**config.mk**
```make
export PLATFORM = ihp-sg13g2
export DESIGN_NAME = alu_mc
export DESIGN_NICKNAME = d
export VERILOG_FILES = /design/src/rtl/alu_mc.sv
export SDC_FILE = /design/constraint.sdc
export NUM_CORES = 1
export LEC_CHECK = 0
export BUFFER_PORTS_ARGS = -buffer_cell sg13g2_buf_2
export CORE_ASPECT_RATIO = 1.4
export CORE_MARGIN = 20
export CORE_UTILIZATION = 60
export CTS_CLUSTER_DIAMETER = 30
export DETAILED_ROUTE_END_ITERATION = 6
export PLACE_DENSITY = 0.8
export SYNTH_ARGS = -nofsm -noshare
export SYNTH_HDL_FRONTEND = slang
export SYNTH_SLANG_ARGS = --single-unit
```
**constraint.sdc**
```tcl
create_clock -name clk_i -period 8.9 [get_ports clk_i]
set_clock_uncertainty 0.1 [all_clocks]
set_input_delay 1.78 -clock clk_i [delete_from_list [all_inputs] [get_ports clk_i]]
set_output_delay 1.78 -clock clk_i [all_outputs]
set_load 0.02 [all_outputs]
```
**src/rtl/alu_mc.sv**
```systemverilog
// ---------------------------------------------------------------------------
// alu_mc -- multi-cycle integer ALU with valid/ready handshakes.
//
// Eight operations (AND, OR, ADD, SUB, XOR, SLT, SLL, SRL) on WIDTH-bit
// operands, with carry, zero and signed-overflow flags. Non-shift ops take
// one cycle. Shifts use an iterative 1-bit-per-cycle shifter unless the
// ALU_MC_FAST_SHIFT_EN macro is defined. With the macro defined, a
// combinational barrel shifter is used and the SHIFT state and its counter
// are not built. Results are the same in both builds; only latency differs.
//
// Handshakes: a transfer happens on a rising edge where valid and ready are
// both high. Request side: valid_i/ready_o, accepted only in IDLE.
// Response side: valid_o/ready_i. The result and flags stay stable while
// valid_o=1 and ready_i=0.
//
// Ports:
//   clk_i      clock, rising edge
//   rst_i      asynchronous active-high reset
//   valid_i    request valid
//   ready_o    ALU can accept a request (state == IDLE)
//   a_i, b_i   operands; b_i[SHW-1:0] is the shift amount for shifts
//   c_in       carry-in, used by ADD only
//   op_i       000 AND, 001 OR, 010 ADD, 011 SUB, 100 XOR, 101 SLT,
//              110 SLL, 111 SRL
//   valid_o    result valid (state == DONE)
//   ready_i    consumer accepts the result
//   result     registered result
//   c_out      carry flag (SUB: 1 = no borrow)
//   zero       result == 0
//   ovf        signed overflow (ADD/SUB only)
//   state_dbg  current FSM state, for debug/observation
// ---------------------------------------------------------------------------
module alu_mc #(
  parameter int WIDTH = 32
) (
  input  logic             clk_i,
  input  logic             rst_i,
  input  logic             valid_i,
  output logic             ready_o,
  input  logic [WIDTH-1:0] a_i,
  input  logic [WIDTH-1:0] b_i,
  input  logic             c_in,
  input  logic [2:0]       op_i,
  output logic             valid_o,
  input  logic             ready_i,
  output logic [WIDTH-1:0] result,
  output logic             c_out,
  output logic             zero,
  output logic             ovf,
  output logic [1:0]       state_dbg
);

  localparam int SHW = $clog2(WIDTH);

  localparam logic [2:0] OP_AND = 3'b000;
  localparam logic [2:0] OP_OR  = 3'b001;
  localparam logic [2:0] OP_ADD = 3'b010;
  localparam logic [2:0] OP_SUB = 3'b011;
  localparam logic [2:0] OP_XOR = 3'b100;
  localparam logic [2:0] OP_SLT = 3'b101;
  localparam logic [2:0] OP_SLL = 3'b110;
  localparam logic [2:0] OP_SRL = 3'b111;

  typedef enum logic [1:0] {
    IDLE  = 2'd0,
    SHIFT = 2'd1,
    DONE  = 2'd2
  } state_t;

  state_t state_q, state_d;

  logic [SHW-1:0]   shamt;
  logic [WIDTH-1:0] b_eff;
  logic             cin_eff;
  logic [WIDTH:0]   sum_ext;
  logic [WIDTH-1:0] calc_res;
  logic             calc_c;
  logic             calc_ovf;
  logic             load_now;

  assign shamt = b_i[SHW-1:0];

  // Single-cycle datapath. ADD and SUB share one adder: SUB feeds ~b with a
  // forced carry-in of 1, so the adder carry-out is the "no borrow" flag and
  // the overflow rule is the same for both (operand signs equal, sum sign
  // differs) when applied to the effective B operand.
  always_comb begin
    b_eff    = b_i;
    cin_eff  = c_in;
    if (op_i == OP_SUB) begin
      b_eff   = ~b_i;
      cin_eff = 1'b1;
    end
    sum_ext  = {1'b0, a_i} + {1'b0, b_eff} + {{WIDTH{1'b0}}, cin_eff};
    calc_res = '0;
    calc_c   = 1'b0;
    calc_ovf = 1'b0;
    case (op_i)
      OP_AND: calc_res = a_i & b_i;
      OP_OR:  calc_res = a_i | b_i;
      OP_XOR: calc_res = a_i ^ b_i;
      OP_ADD, OP_SUB: begin
        calc_res = sum_ext[WIDTH-1:0];
        calc_c   = sum_ext[WIDTH];
        calc_ovf = (a_i[WIDTH-1] == b_eff[WIDTH-1]) &&
                   (sum_ext[WIDTH-1] != a_i[WIDTH-1]);
      end
      OP_SLT: calc_res = {{(WIDTH-1){1'b0}}, ($signed(a_i) < $signed(b_i))};
`ifdef ALU_MC_FAST_SHIFT_EN
      OP_SLL: calc_res = a_i << shamt;
      OP_SRL: calc_res = a_i >> shamt;
`else
      // Only reached with a zero shift amount; non-zero amounts go through
      // the SHIFT state.
      OP_SLL, OP_SRL: calc_res = a_i;
`endif
      default: calc_res = '0;
    endcase
  end

`ifndef ALU_MC_FAST_SHIFT_EN
  logic [WIDTH-1:0] work_q;
  logic [SHW-1:0]   cnt_q;
  logic             dir_left_q;
  logic [WIDTH-1:0] work_next;
  logic             start_shift;
  logic             is_shift;

  assign is_shift  = (op_i == OP_SLL) || (op_i == OP_SRL);
  assign work_next = dir_left_q ? {work_q[WIDTH-2:0], 1'b0}
                                : {1'b0, work_q[WIDTH-1:1]};
`endif

  // Next-state logic.
  always_comb begin
    state_d  = state_q;
    load_now = 1'b0;
`ifndef ALU_MC_FAST_SHIFT_EN
    start_shift = 1'b0;
`endif
    case (state_q)
      IDLE: begin
        if (valid_i) begin
`ifdef ALU_MC_FAST_SHIFT_EN
          load_now = 1'b1;
          state_d  = DONE;
`else
          if (is_shift && (shamt != '0)) begin
            start_shift = 1'b1;
            state_d     = SHIFT;
          end else begin
            load_now = 1'b1;
            state_d  = DONE;
          end
`endif
        end
      end
`ifndef ALU_MC_FAST_SHIFT_EN
      SHIFT: begin
        if (cnt_q == SHW'(1)) state_d = DONE;
      end
`endif
      DONE: begin
        if (ready_i) state_d = IDLE;
      end
      default: state_d = IDLE;
    endcase
  end

  always_ff @(posedge clk_i or posedge rst_i) begin
    if (rst_i) begin
      state_q <= IDLE;
      result  <= '0;
      c_out   <= 1'b0;
      zero    <= 1'b0;
      ovf     <= 1'b0;
    end else begin
      state_q <= state_d;
      if (load_now) begin
        result <= calc_res;
        c_out  <= calc_c;
        zero   <= (calc_res == '0);
        ovf    <= calc_ovf;
      end
`ifndef ALU_MC_FAST_SHIFT_EN
      // Final shift step: the result register is written only here, so no
      // partially shifted value is ever visible.
      if ((state_q == SHIFT) && (cnt_q == SHW'(1))) begin
        result <= work_next;
        c_out  <= 1'b0;
        zero   <= (work_next == '0);
        ovf    <= 1'b0;
      end
`endif
    end
  end

`ifndef ALU_MC_FAST_SHIFT_EN
  always_ff @(posedge clk_i or posedge rst_i) begin
    if (rst_i) begin
      work_q     <= '0;
      cnt_q      <= '0;
      dir_left_q <= 1'b0;
    end else if (start_shift) begin
      work_q     <= a_i;
      cnt_q      <= shamt;
      dir_left_q <= (op_i == OP_SLL);
    end else if (state_q == SHIFT) begin
      work_q <= work_next;
      cnt_q  <= cnt_q - SHW'(1);
    end
  end
`endif

  assign ready_o   = (state_q == IDLE);
  assign valid_o   = (state_q == DONE);
  assign state_dbg = state_q;

endmodule

```
**Yosys cells after proc, flatten, opt, wreduce, memory -nomap -nowiden**

Index checks and enable logic that the tools add are counted.

- Bits in registers: 75
- Input bits: 72
- Output and inout bits: 39
- Logic and storage cells: 74

- $add $sub $neg: 3
- $lt $le $gt $ge: 1
- Equal/unequal tests: 15
- Mux-type cells: 29
- Bitwise operators: 4
- Reductions and logical operators: 14

Operators by type and width:

| operator | count |
|---|---|
| $mux W32 | 6 |
| $pmux W32 S6 | 1 |
| $logic_not A32 Y1 | 2 |
| $add A32 B32 Y33 | 1 |
| $add A33 B1 Y33 | 1 |
| $and A32 B32 Y32 | 1 |
| $lt A32 B32 Y1 | 1 |
| $not A32 Y32 | 1 |
| $or A32 B32 Y32 | 1 |
| $xor A32 B32 Y32 | 1 |
| $mux W1 | 15 |
| $eq A3 B3 Y1 const B | 4 |
| $mux W5 | 2 |
| $mux W2 | 4 |
| $eq A3 B2 Y1 const B | 2 |
| $pmux W2 S3 | 1 |
| $eq A5 B1 Y1 const B | 1 |
| $reduce_bool A5 Y1 | 1 |
| $sub A5 B1 Y5 const B | 1 |
| $ne A2 B2 Y1 const B | 2 |
| $reduce_bool A2 Y1 | 2 |
| $reduce_or A2 Y1 | 2 |
| $eq A3 B1 Y1 const B | 1 |
| $logic_and A1 B1 Y1 | 3 |
| 9 further kinds | 9 |

**Longest topological paths before layout**

Gate-level depths: netlist of run 1.

- Depth after elaboration: 9
- Mapped depth: 27
- Gate-level depth less buffers: 18

**Least setup slack after synthesis of run 1**

OpenSTA, ideal clock, no wires.

- Path type: input -> register
- From: in op_i[2]
- To: reg zero
- Setup time: 0.127 ns
- Arrival time: 4.619 ns
- Required time: 8.673 ns
- Setup slack: 4.054 ns
- Cell stages on the path: 23
- Path buffers: 5
- Cells stage by stage: buf_4 nand3b_1 buf_4 buf_4 xnor2_1 nor2_1 or4_1 or2_1 a21o_1 buf_1 a22oi_1 buf_1 nor4_1 nor4_1 xnor2_1 mux2_1 nand3b_1 and3_1 or4_1 nor4_1 nand4_1 or4_1 o21ai_1

- Word-level cells in the longest chain between the ends: 8
- Elaborated cells between the ends (all ways): 24
- Classes of those cells: add/sub: 2; eq/ne: 7; mux: 8; reduce/logical: 7

RTL lines:

| what | RTL line | source |
|---|---|---|
| start: declaration | 43 | `input logic [2:0] op_i,` |
| $eq A3 B2 Y1 | 90, 98 |  |
| $mux W32 | 90 | `if (op_i == OP_SUB) begin` |
| $add A32 B32 Y33 | 94 | `sum_ext = {1'b0, a_i} + {1'b0, b_eff} + {{WIDTH{1'b0}}, cin_eff};` |
| $add A33 B1 Y33 | 94 |  |
| $pmux W32 S6 | 98 | `case (op_i)` |
| $logic_not A32 Y1 | 182 | `zero <= (calc_res == '0);` |
| $mux W1 | 179 | `if (load_now) begin` |
| $mux W1 | 188 | `if ((state_q == SHIFT) && (cnt_q == SHW'(1))) begin` |
| end signal: assignment | 182 |  |
| end signal: assignment | 191 | `zero <= (work_next == '0);` |
| end: declaration | 48 | `output logic zero,` |

Parallel ways exist; a longest one is shown, timed or not. The select of a mux whose other input is x is not followed.
A chain may end at the register's enable or synchronous reset.

**Worst setup path after layout of run 1**

Same ends and word-level chain as after synthesis.

==> results by group, run 1 <==
Timing
  • Final min period: 5.97 ns
  • WHS: 0.184 ns
  • Max-fanout violation count: 1
  • Fin crit share: 67.1%
  • Final hold vios: 0
  • RSZ-0062 raised after global routing: false
  • Final Setup Violations: 0
  • Max-slew violations: 0
  • Worst-Margin Slew: about 0.74 ns
  • Setup tns final: 0 ns
  • Max Clk Rate: 167 MHz
  • Worst slew margin: 70.3%

Min path
  • Worst hold path class: reg -> reg
  • Hold path depth: 2
  • Min-delay src: c_out

Clocking
  • Clock Pin Slew Worst Setup and Hold Paths: 0.03 ns
  • Hold_buf cts: 0
  • Max clock buf depth: 2
  • # Post-CTS Setup Buffers: 0
  • Root buffer cell: buf_8
  • Clock latency at the later pin of the worst-skew pair: 0.30 ns
  • CTS tree: built
  • Num CTS Buffers: 17
  • Clock sinks: 75
  • CTS resizes: 0
  • H-tree Lvls: 4

Drt
  • Drt first pass iters: 5
  • Via/cell ratio: 7.20
  • ANT nets after route: 0
  • Iteration-0 DRC Markers: ~1200
  • Routed WL: 52600 µm
  • Via count: approximately 13000
  • DRC: 0
  • Avg WL per Cell: approximately 28 µm

Die
  • Site row count: 56
  • Initial Util: 61.6%
  • Die H: 257 µm
  • Die Area: about 50000 µm²
  • Core Region: ~33000 µm²
  • Top Ports: 111
  • # Taps: 0
  • Die width: 195 µm

Logic synthesis
  • Synth cell types: 31
  • Syn Inst Count: 1768
  • YS warnings: 1
  • Post-synthesis net count: 1840
  • Syn_area_per_cell: around 11 µm²
  • Top post-synthesis cells by area: dfrbpq_1, o21ai_1, nand2_1
  • Mapped cell area: 20200 µm²
  • Leading area contributor after synthesis: dfrbpq_1
  • Sequential area share after synthesis: about 18%
  • Synthesized flop and latch total: 75
  • Share of the synthesized area in the top cell type: a little under a fifth

Critical path
  • Launch point of the worst reg-to-reg path: state_dbg[1]
  • Type of the worst setup path: in -> reg
  • CP arrival: 6.04 ns
  • CP Launch Point: op_i[2]
  • Startpoint types: primary input
  • Critical Path RT: 8.97 ns
  • Worst R2R Path Depth: 12
  • Critical Path Fanout Max: 8
  • Setup crit end kind: register

Global route
  • Global-route wire length before repair: 81800 µm
  • Grt ovf: 0
  • Vias in the first global route: between 10000 and 15000
  • GRT Overall Usage: roughly 14%
  • Largest net degree at the start of global routing: 17
  • Initial antenna violation count: 0

Cells and area
  • Layout cell share with drive strength beyond 1: 6.99%
  • Seq. cell area: between 3000 and 4000 µm²
  • Area of the multi-input gates: 14200 µm²
  • Most common cell after layout, fill and taps aside: nand2_1
  • Final nets: 1930
  • Non-filler cells, final: 1861
  • Post-layout util: 65.6%
  • Area grow syn2layout: 6.47%
  • Fin area: 21500 µm²
  • Commonest non-fill, non-tap cells in the layout: nand2_1, buf_1, o21ai_1
  • Antenna diode count: 0
  • # fillers: approximately 1900

Run
  • Max cap viols: 0

Placement
  • I/O Buffers: 110
  • HPWL Detailed: 42900 µm
  • Cell Area, Placed: 20700 µm²
  • GP Congestion: 0.533
  • Placed Instances: 1839

Run status
  • Failing checks: max-fanout violations
  • Status: finished with violations

Power
  • Worst vdd ir: 0.00217 V
  • Leakage power: 793 nW
  • Pwr per Cell Area: 87.4 nW/µm²
-- path summary, 6_finish.rpt --
check	endpoint	slack, ns
setup / recovery	zero	2.93
hold / removal	c_out	0.18
setup reg to reg	zero	5.87
hold reg to reg	c_out	0.18
max in group asynchronous	work_q[17]	6.05
min in group asynchronous	state_dbg[0]	1.73
-- worst max-delay path, cell delays in order --
cell      delay, ns
buf_2          0.08
nand3b_1       0.14
buf_1          0.23
buf_1          0.20
buf_1          0.20
buf_1          0.20
buf_1          0.21
buf_1          0.22
buf_1          0.20
a221oi_1       0.18
a21o_1         0.18
o21ai_1        0.09
nand3_1        0.09
a22oi_1        0.23
a22oi_1        0.15
or4_1          0.25
a22oi_1        0.16
nand2_1        0.26
o21ai_1        0.12
a21o_1         0.13
a21oi_1        0.06
nor4_1         0.22
nand4_1        0.17
or4_1          0.21
o21ai_1        0.08
-- synth_stat cells --
library cell,number
buf_2,31
nor4_1,34
and3_1,12
or2_1,26
and4_1,10
nor2b_1,22
buf_8,4
dfrbpq_1,75
mux2_1,72
a22oi_1,111
nand4_1,23
buf_1,187
a21oi_1,129
buf_4,9
xnor2_1,90
xor2_1,21
or4_1,11
inv_1,71
nand3_1,51
nand2b_1,36
a21o_2,2
nand3b_1,9
nand2_1,217
nor3_1,56
a221oi_1,51
nor3_2,1
or3_1,8
nor2_1,137
a21o_1,48
o21ai_1,176
and2_1,38
-- layout make-up --
class	count	share of cell area [%]
repair buffers	302	11.1
multi-input cells	1391	66.3
inverters	71	1.80
clock inverters	5	0.127
clock buffers	17	3.49
flip-flops and latches	75	17.1
-- cell families (layout without fill, tap and decap cells) --
logic type / Yosys count / in the layout / synth area share, %
buffers and inverters: 302 / 395 / 11.2
XOR/XNOR: 111 / 111 / 8.00
multiplexers: 72 / 72 / 6.48
flip-flops: 75 / 75 / 18.2
AND/OR/NAND/NOR: 691 / 691 / 29.6
AO/OA/AOI/OAI: 517 / 517 / 26.6
-- layer usage --
layer	vias up	track usage [%]	wire [µm]	share of wire [%]
Metal3	936	18.2	20500	39
Metal2	6031	37.6	25700	49
Metal5	-	0	93	0.18
Metal1	6413	-	-	-
Metal4	13	1.90	6250	12
-- report_power, final --
group	total, W	internal [W]	switching, W
clock	0.000381	0.000270	0.000110
sequential	0.000734	0.000661	0.0000731
combinational	0.000759	0.000303	0.000456
total	0.00187	0.00123	0.000640
-- state kept, by name (all words and copies together) (netlist names) --
register	count
ovf	1
state_dbg	2
dir_left_q	1
zero	1
work_q	32
result	32
cnt_q	5
c_out	1
-- metrics by stage --
stage	power [W]	setup WS (ns)
finish	0.00187	2.93
global route	0.00197	2.63
CTS	0.00187	3.01
detailed placement	0.00148	2.72
global placement	0.00146	2.85
floorplan	0.00126	4.05
(Power assumes the default switching activity.)
==> run 2: changes to the inputs <==
==> constraint.sdc (replaced) <==
create_clock -name clk_i -period 6 [get_ports clk_i]
set_clock_uncertainty 0.1 [all_clocks]
set_input_delay 1.2 -clock clk_i [delete_from_list [all_inputs] [get_ports clk_i]]
set_output_delay 1.2 -clock clk_i [all_outputs]
set_load 0.02 [all_outputs]
==> results by group, run 2 (synthesized netlist as in run 1, its figures left out) <==
Cells and area
  • Post-layout util: 65.7% (was 65.6%)
  • Top Registers: result x32, work_q x32, cnt_q x5 (unchanged)
  • Commonest non-fill, non-tap cells in the layout: nand2_1, buf_1, o21ai_1 (unchanged)
  • Most common cell after layout, fill and taps aside: nand2_1 (unchanged)
  • Antenna diode count: 0 (unchanged)
  • Area grow syn2layout: 6.62% (was 6.47%)
  • Non-filler cells, final: 1865 (was 1861)
  • Layout cell share with drive strength beyond 1: 6.97% (was 6.99%)
  • Final nets: 1934 (was 1930)

Power
  • Total power draw: 0.00277 W (was 0.00187 W)
  • Pwr per Cell Area: 129 nW/µm² (was 87.4 nW/µm²)
  • Leakage power: 797 nW (was 793 nW)
  • Worst vdd ir: 0.00409 V (was 0.00217 V)

Placement
  • Dpl ws: 0.794 ns (was 2.72 ns)
  • GP Congestion: 0.540 (was 0.533)
  • I/O Buffers: 110 (unchanged)
  • Placed Instances: 1843 (was 1839)
  • HPWL Detailed: 42800 µm (was 42900 µm)

Critical path
  • Worst path buffer plus inverter count: 5 (was 8)
  • Reg2reg setup slack: 2.98 ns (was 5.87 ns)
  • Slowest cell on crit path: nand3b_1 (was nand2_1)
  • Critical Path Fanout Max: 8 (unchanged)
  • Worst R2R Path Depth: 15 (was 12)
  • CP arrival: 5.04 ns (was 6.04 ns)
  • Launch point of the worst reg-to-reg path: cnt_q[1] (was state_dbg[1])
  • RR Endpoint: zero (unchanged)
  • Crit-path most repeated cell: buf_1 (unchanged)
  • Critical Path RT: 6.06 ns (was 8.97 ns)
  • CP top delay family: simple AND/OR/NAND/NOR gates (was buffers and inverters)
  • Cells along the critical path: buf_2 > nand3b_1 > buf_1 > buf_1 > buf_1 > buf_1 > nor3_1 > a221oi_1 > a21o_1 > o21ai_1 > nand3_1 > a22oi_1 > a22oi_1 > or4_1 > a22oi_1 > nand2_1 > o21ai_1 > a21o_1 > a21oi_1 > nor4_1 > nand4_1 > or4_1 > o21ai_1
  • Startpoint types: primary input (unchanged)
  • CP Launch Point: op_i[0] (was op_i[2])
  • Type of the worst setup path: in -> reg (unchanged)
  • CP max stage delay: 0.32 ns (was 0.26 ns)
  • Setup crit end kind: register (unchanged)

Clocking
  • Hold_buf cts: 0 (unchanged)
  • H-tree Lvls: 4 (unchanged)
  • Clock latency at the later pin of the worst-skew pair: 0.30 ns (about the same)
  • Num CTS Buffers: 17 (unchanged)
  • CTS tree: built (unchanged)
  • Clock sinks: 75 (unchanged)
  • Root buffer cell: buf_8 (unchanged)
  • CTS resizes: 0 (unchanged)
  • Clock Pin Slew Worst Setup and Hold Paths: 0.03 ns (about the same)
  • Max clock buf depth: 2 (unchanged)
  • # Post-CTS Setup Buffers: 0 (unchanged)

Min path
  • Hold path depth: 2 (unchanged)
  • WHS Endpoint: c_out (unchanged)
  • Min-delay src: c_out (unchanged)
  • Worst hold path class: reg -> reg (unchanged)

Global route
  • Largest net degree at the start of global routing: 17 (unchanged)
  • GRT Overall Usage: 13.5% (was 13.8%)
  • Initial antenna violation count: 0 (unchanged)
  • Vias in the first global route: 12100 (about the same)
  • Grt ovf: 0 (unchanged)
  • Global-route wire length before repair: 80400 µm (was 81800 µm)

Drt
  • Routed WL: 52000 µm (was 52600 µm)
  • DR WL Metal3: 20300 µm (was 20500 µm)
  • DRC: 0 (unchanged)
  • Metal2 wire length: 25500 µm (was 25700 µm)
  • Top layer in use: Metal5 (unchanged)
  • DR WL Metal4: 6140 µm (was 6250 µm)
  • Drt first pass iters: 5 (unchanged)
  • Avg WL per Cell: 27.9 µm (was 28.2 µm)
  • ANT nets after route: 0 (unchanged)
  • Iteration-0 DRC Markers: 1417 (was 1150)
  • Via/cell ratio: 7.22 (was 7.20)
  • Via count: 13500 (was 13400)

Die
  • Initial Util: 61.6% (unchanged)
  • Die width: 195 µm (unchanged)
  • Die H: 257 µm (unchanged)
  • # Taps: 0 (unchanged)
  • Site row count: 56 (unchanged)
  • Die Area: 50100 µm² (unchanged)
  • Top Ports: 111 (unchanged)
  • Core Region: 32700 µm² (unchanged)

Timing
  • Max-slew violations: 0 (unchanged)
  • Final Setup Violations: 0 (unchanged)
  • Worst slew margin: 83.0% (was 70.3%)
  • Max Clk Rate: 201 MHz
  • Final min period: 4.98 ns
  • Final hold vios: 0 (unchanged)
  • Fin crit share: a little over 80%
  • Setup tns final: 0 ns (unchanged)
  • Worst-Margin Slew: 0.427 ns (was 0.744 ns)
  • Setup ws final: 1.02 ns (was 2.93 ns)
  • Max-fanout violation count: 1 (unchanged)
  • RSZ-0062 raised after global routing: false (unchanged)

Run
  • Max cap viols: 0 (unchanged)

Run status
  • Status: finished with violations (unchanged)
  • Failing checks: max-fanout violations (unchanged)
run 2: changes by cell type in the layout (fill, tap and decap cells not counted):
cell and change:
buf_1 +4
run 2: how the worst max path moves through the flow:
stage                end  slack [ns]  depth (start not counted)
floorplan           zero        1.73                         23
global placement    zero        0.93                         20
detailed placement  zero        0.79                         22
CTS                 zero        1.08                         22
global route        zero        0.71                         22
finish              zero        1.02                         23
run 2: area by class of cell:
cell class	instances	area [µm²]
clock buffers	17	749
clock inverters	5	27.2
fillers	1825	11200
inverters	71	386
multi-input cells	1391	14200
flip-flops and latches	75	3670
repair buffers	306	2420
run 2: power breakdown:
| part | internal (W) | switching [W] | total (W) |
|---|---|---|---|
| clock network | 0.000401 | 0.000165 | 0.000566 |
| registers | 0.000980 | 0.000114 | 0.00109 |
| logic | 0.000449 | 0.000661 | 0.00111 |
| total | 0.00183 | 0.000940 | 0.00277 |
run 2: metal layers:
metal | track usage, % | vias up
Metal3 | 17.9 | 866
Metal1 | - | 6416
Metal2 | 37.2 | 6164
Metal4 | 1.69 | 15
Metal5 | 0 | -
run 2: through the flow:
stage | instance area [µm²] | hold WS [ns]
2_1_floorplan | 20200 | 0.175
3_3_place_gp | 20700 | 0.177
3_5_place_dp | 20700 | 0.183
4_1_cts | 21500 | 0.191
5_1_grt | 21500 | 0.208
6_report | 21500 | 0.185
run 2: tightest hold or removal path: stages, from the launching register on:
cell	delay, ns
dfrbpq_1	0.17
nand2_1	0.04
o21ai_1	0.04
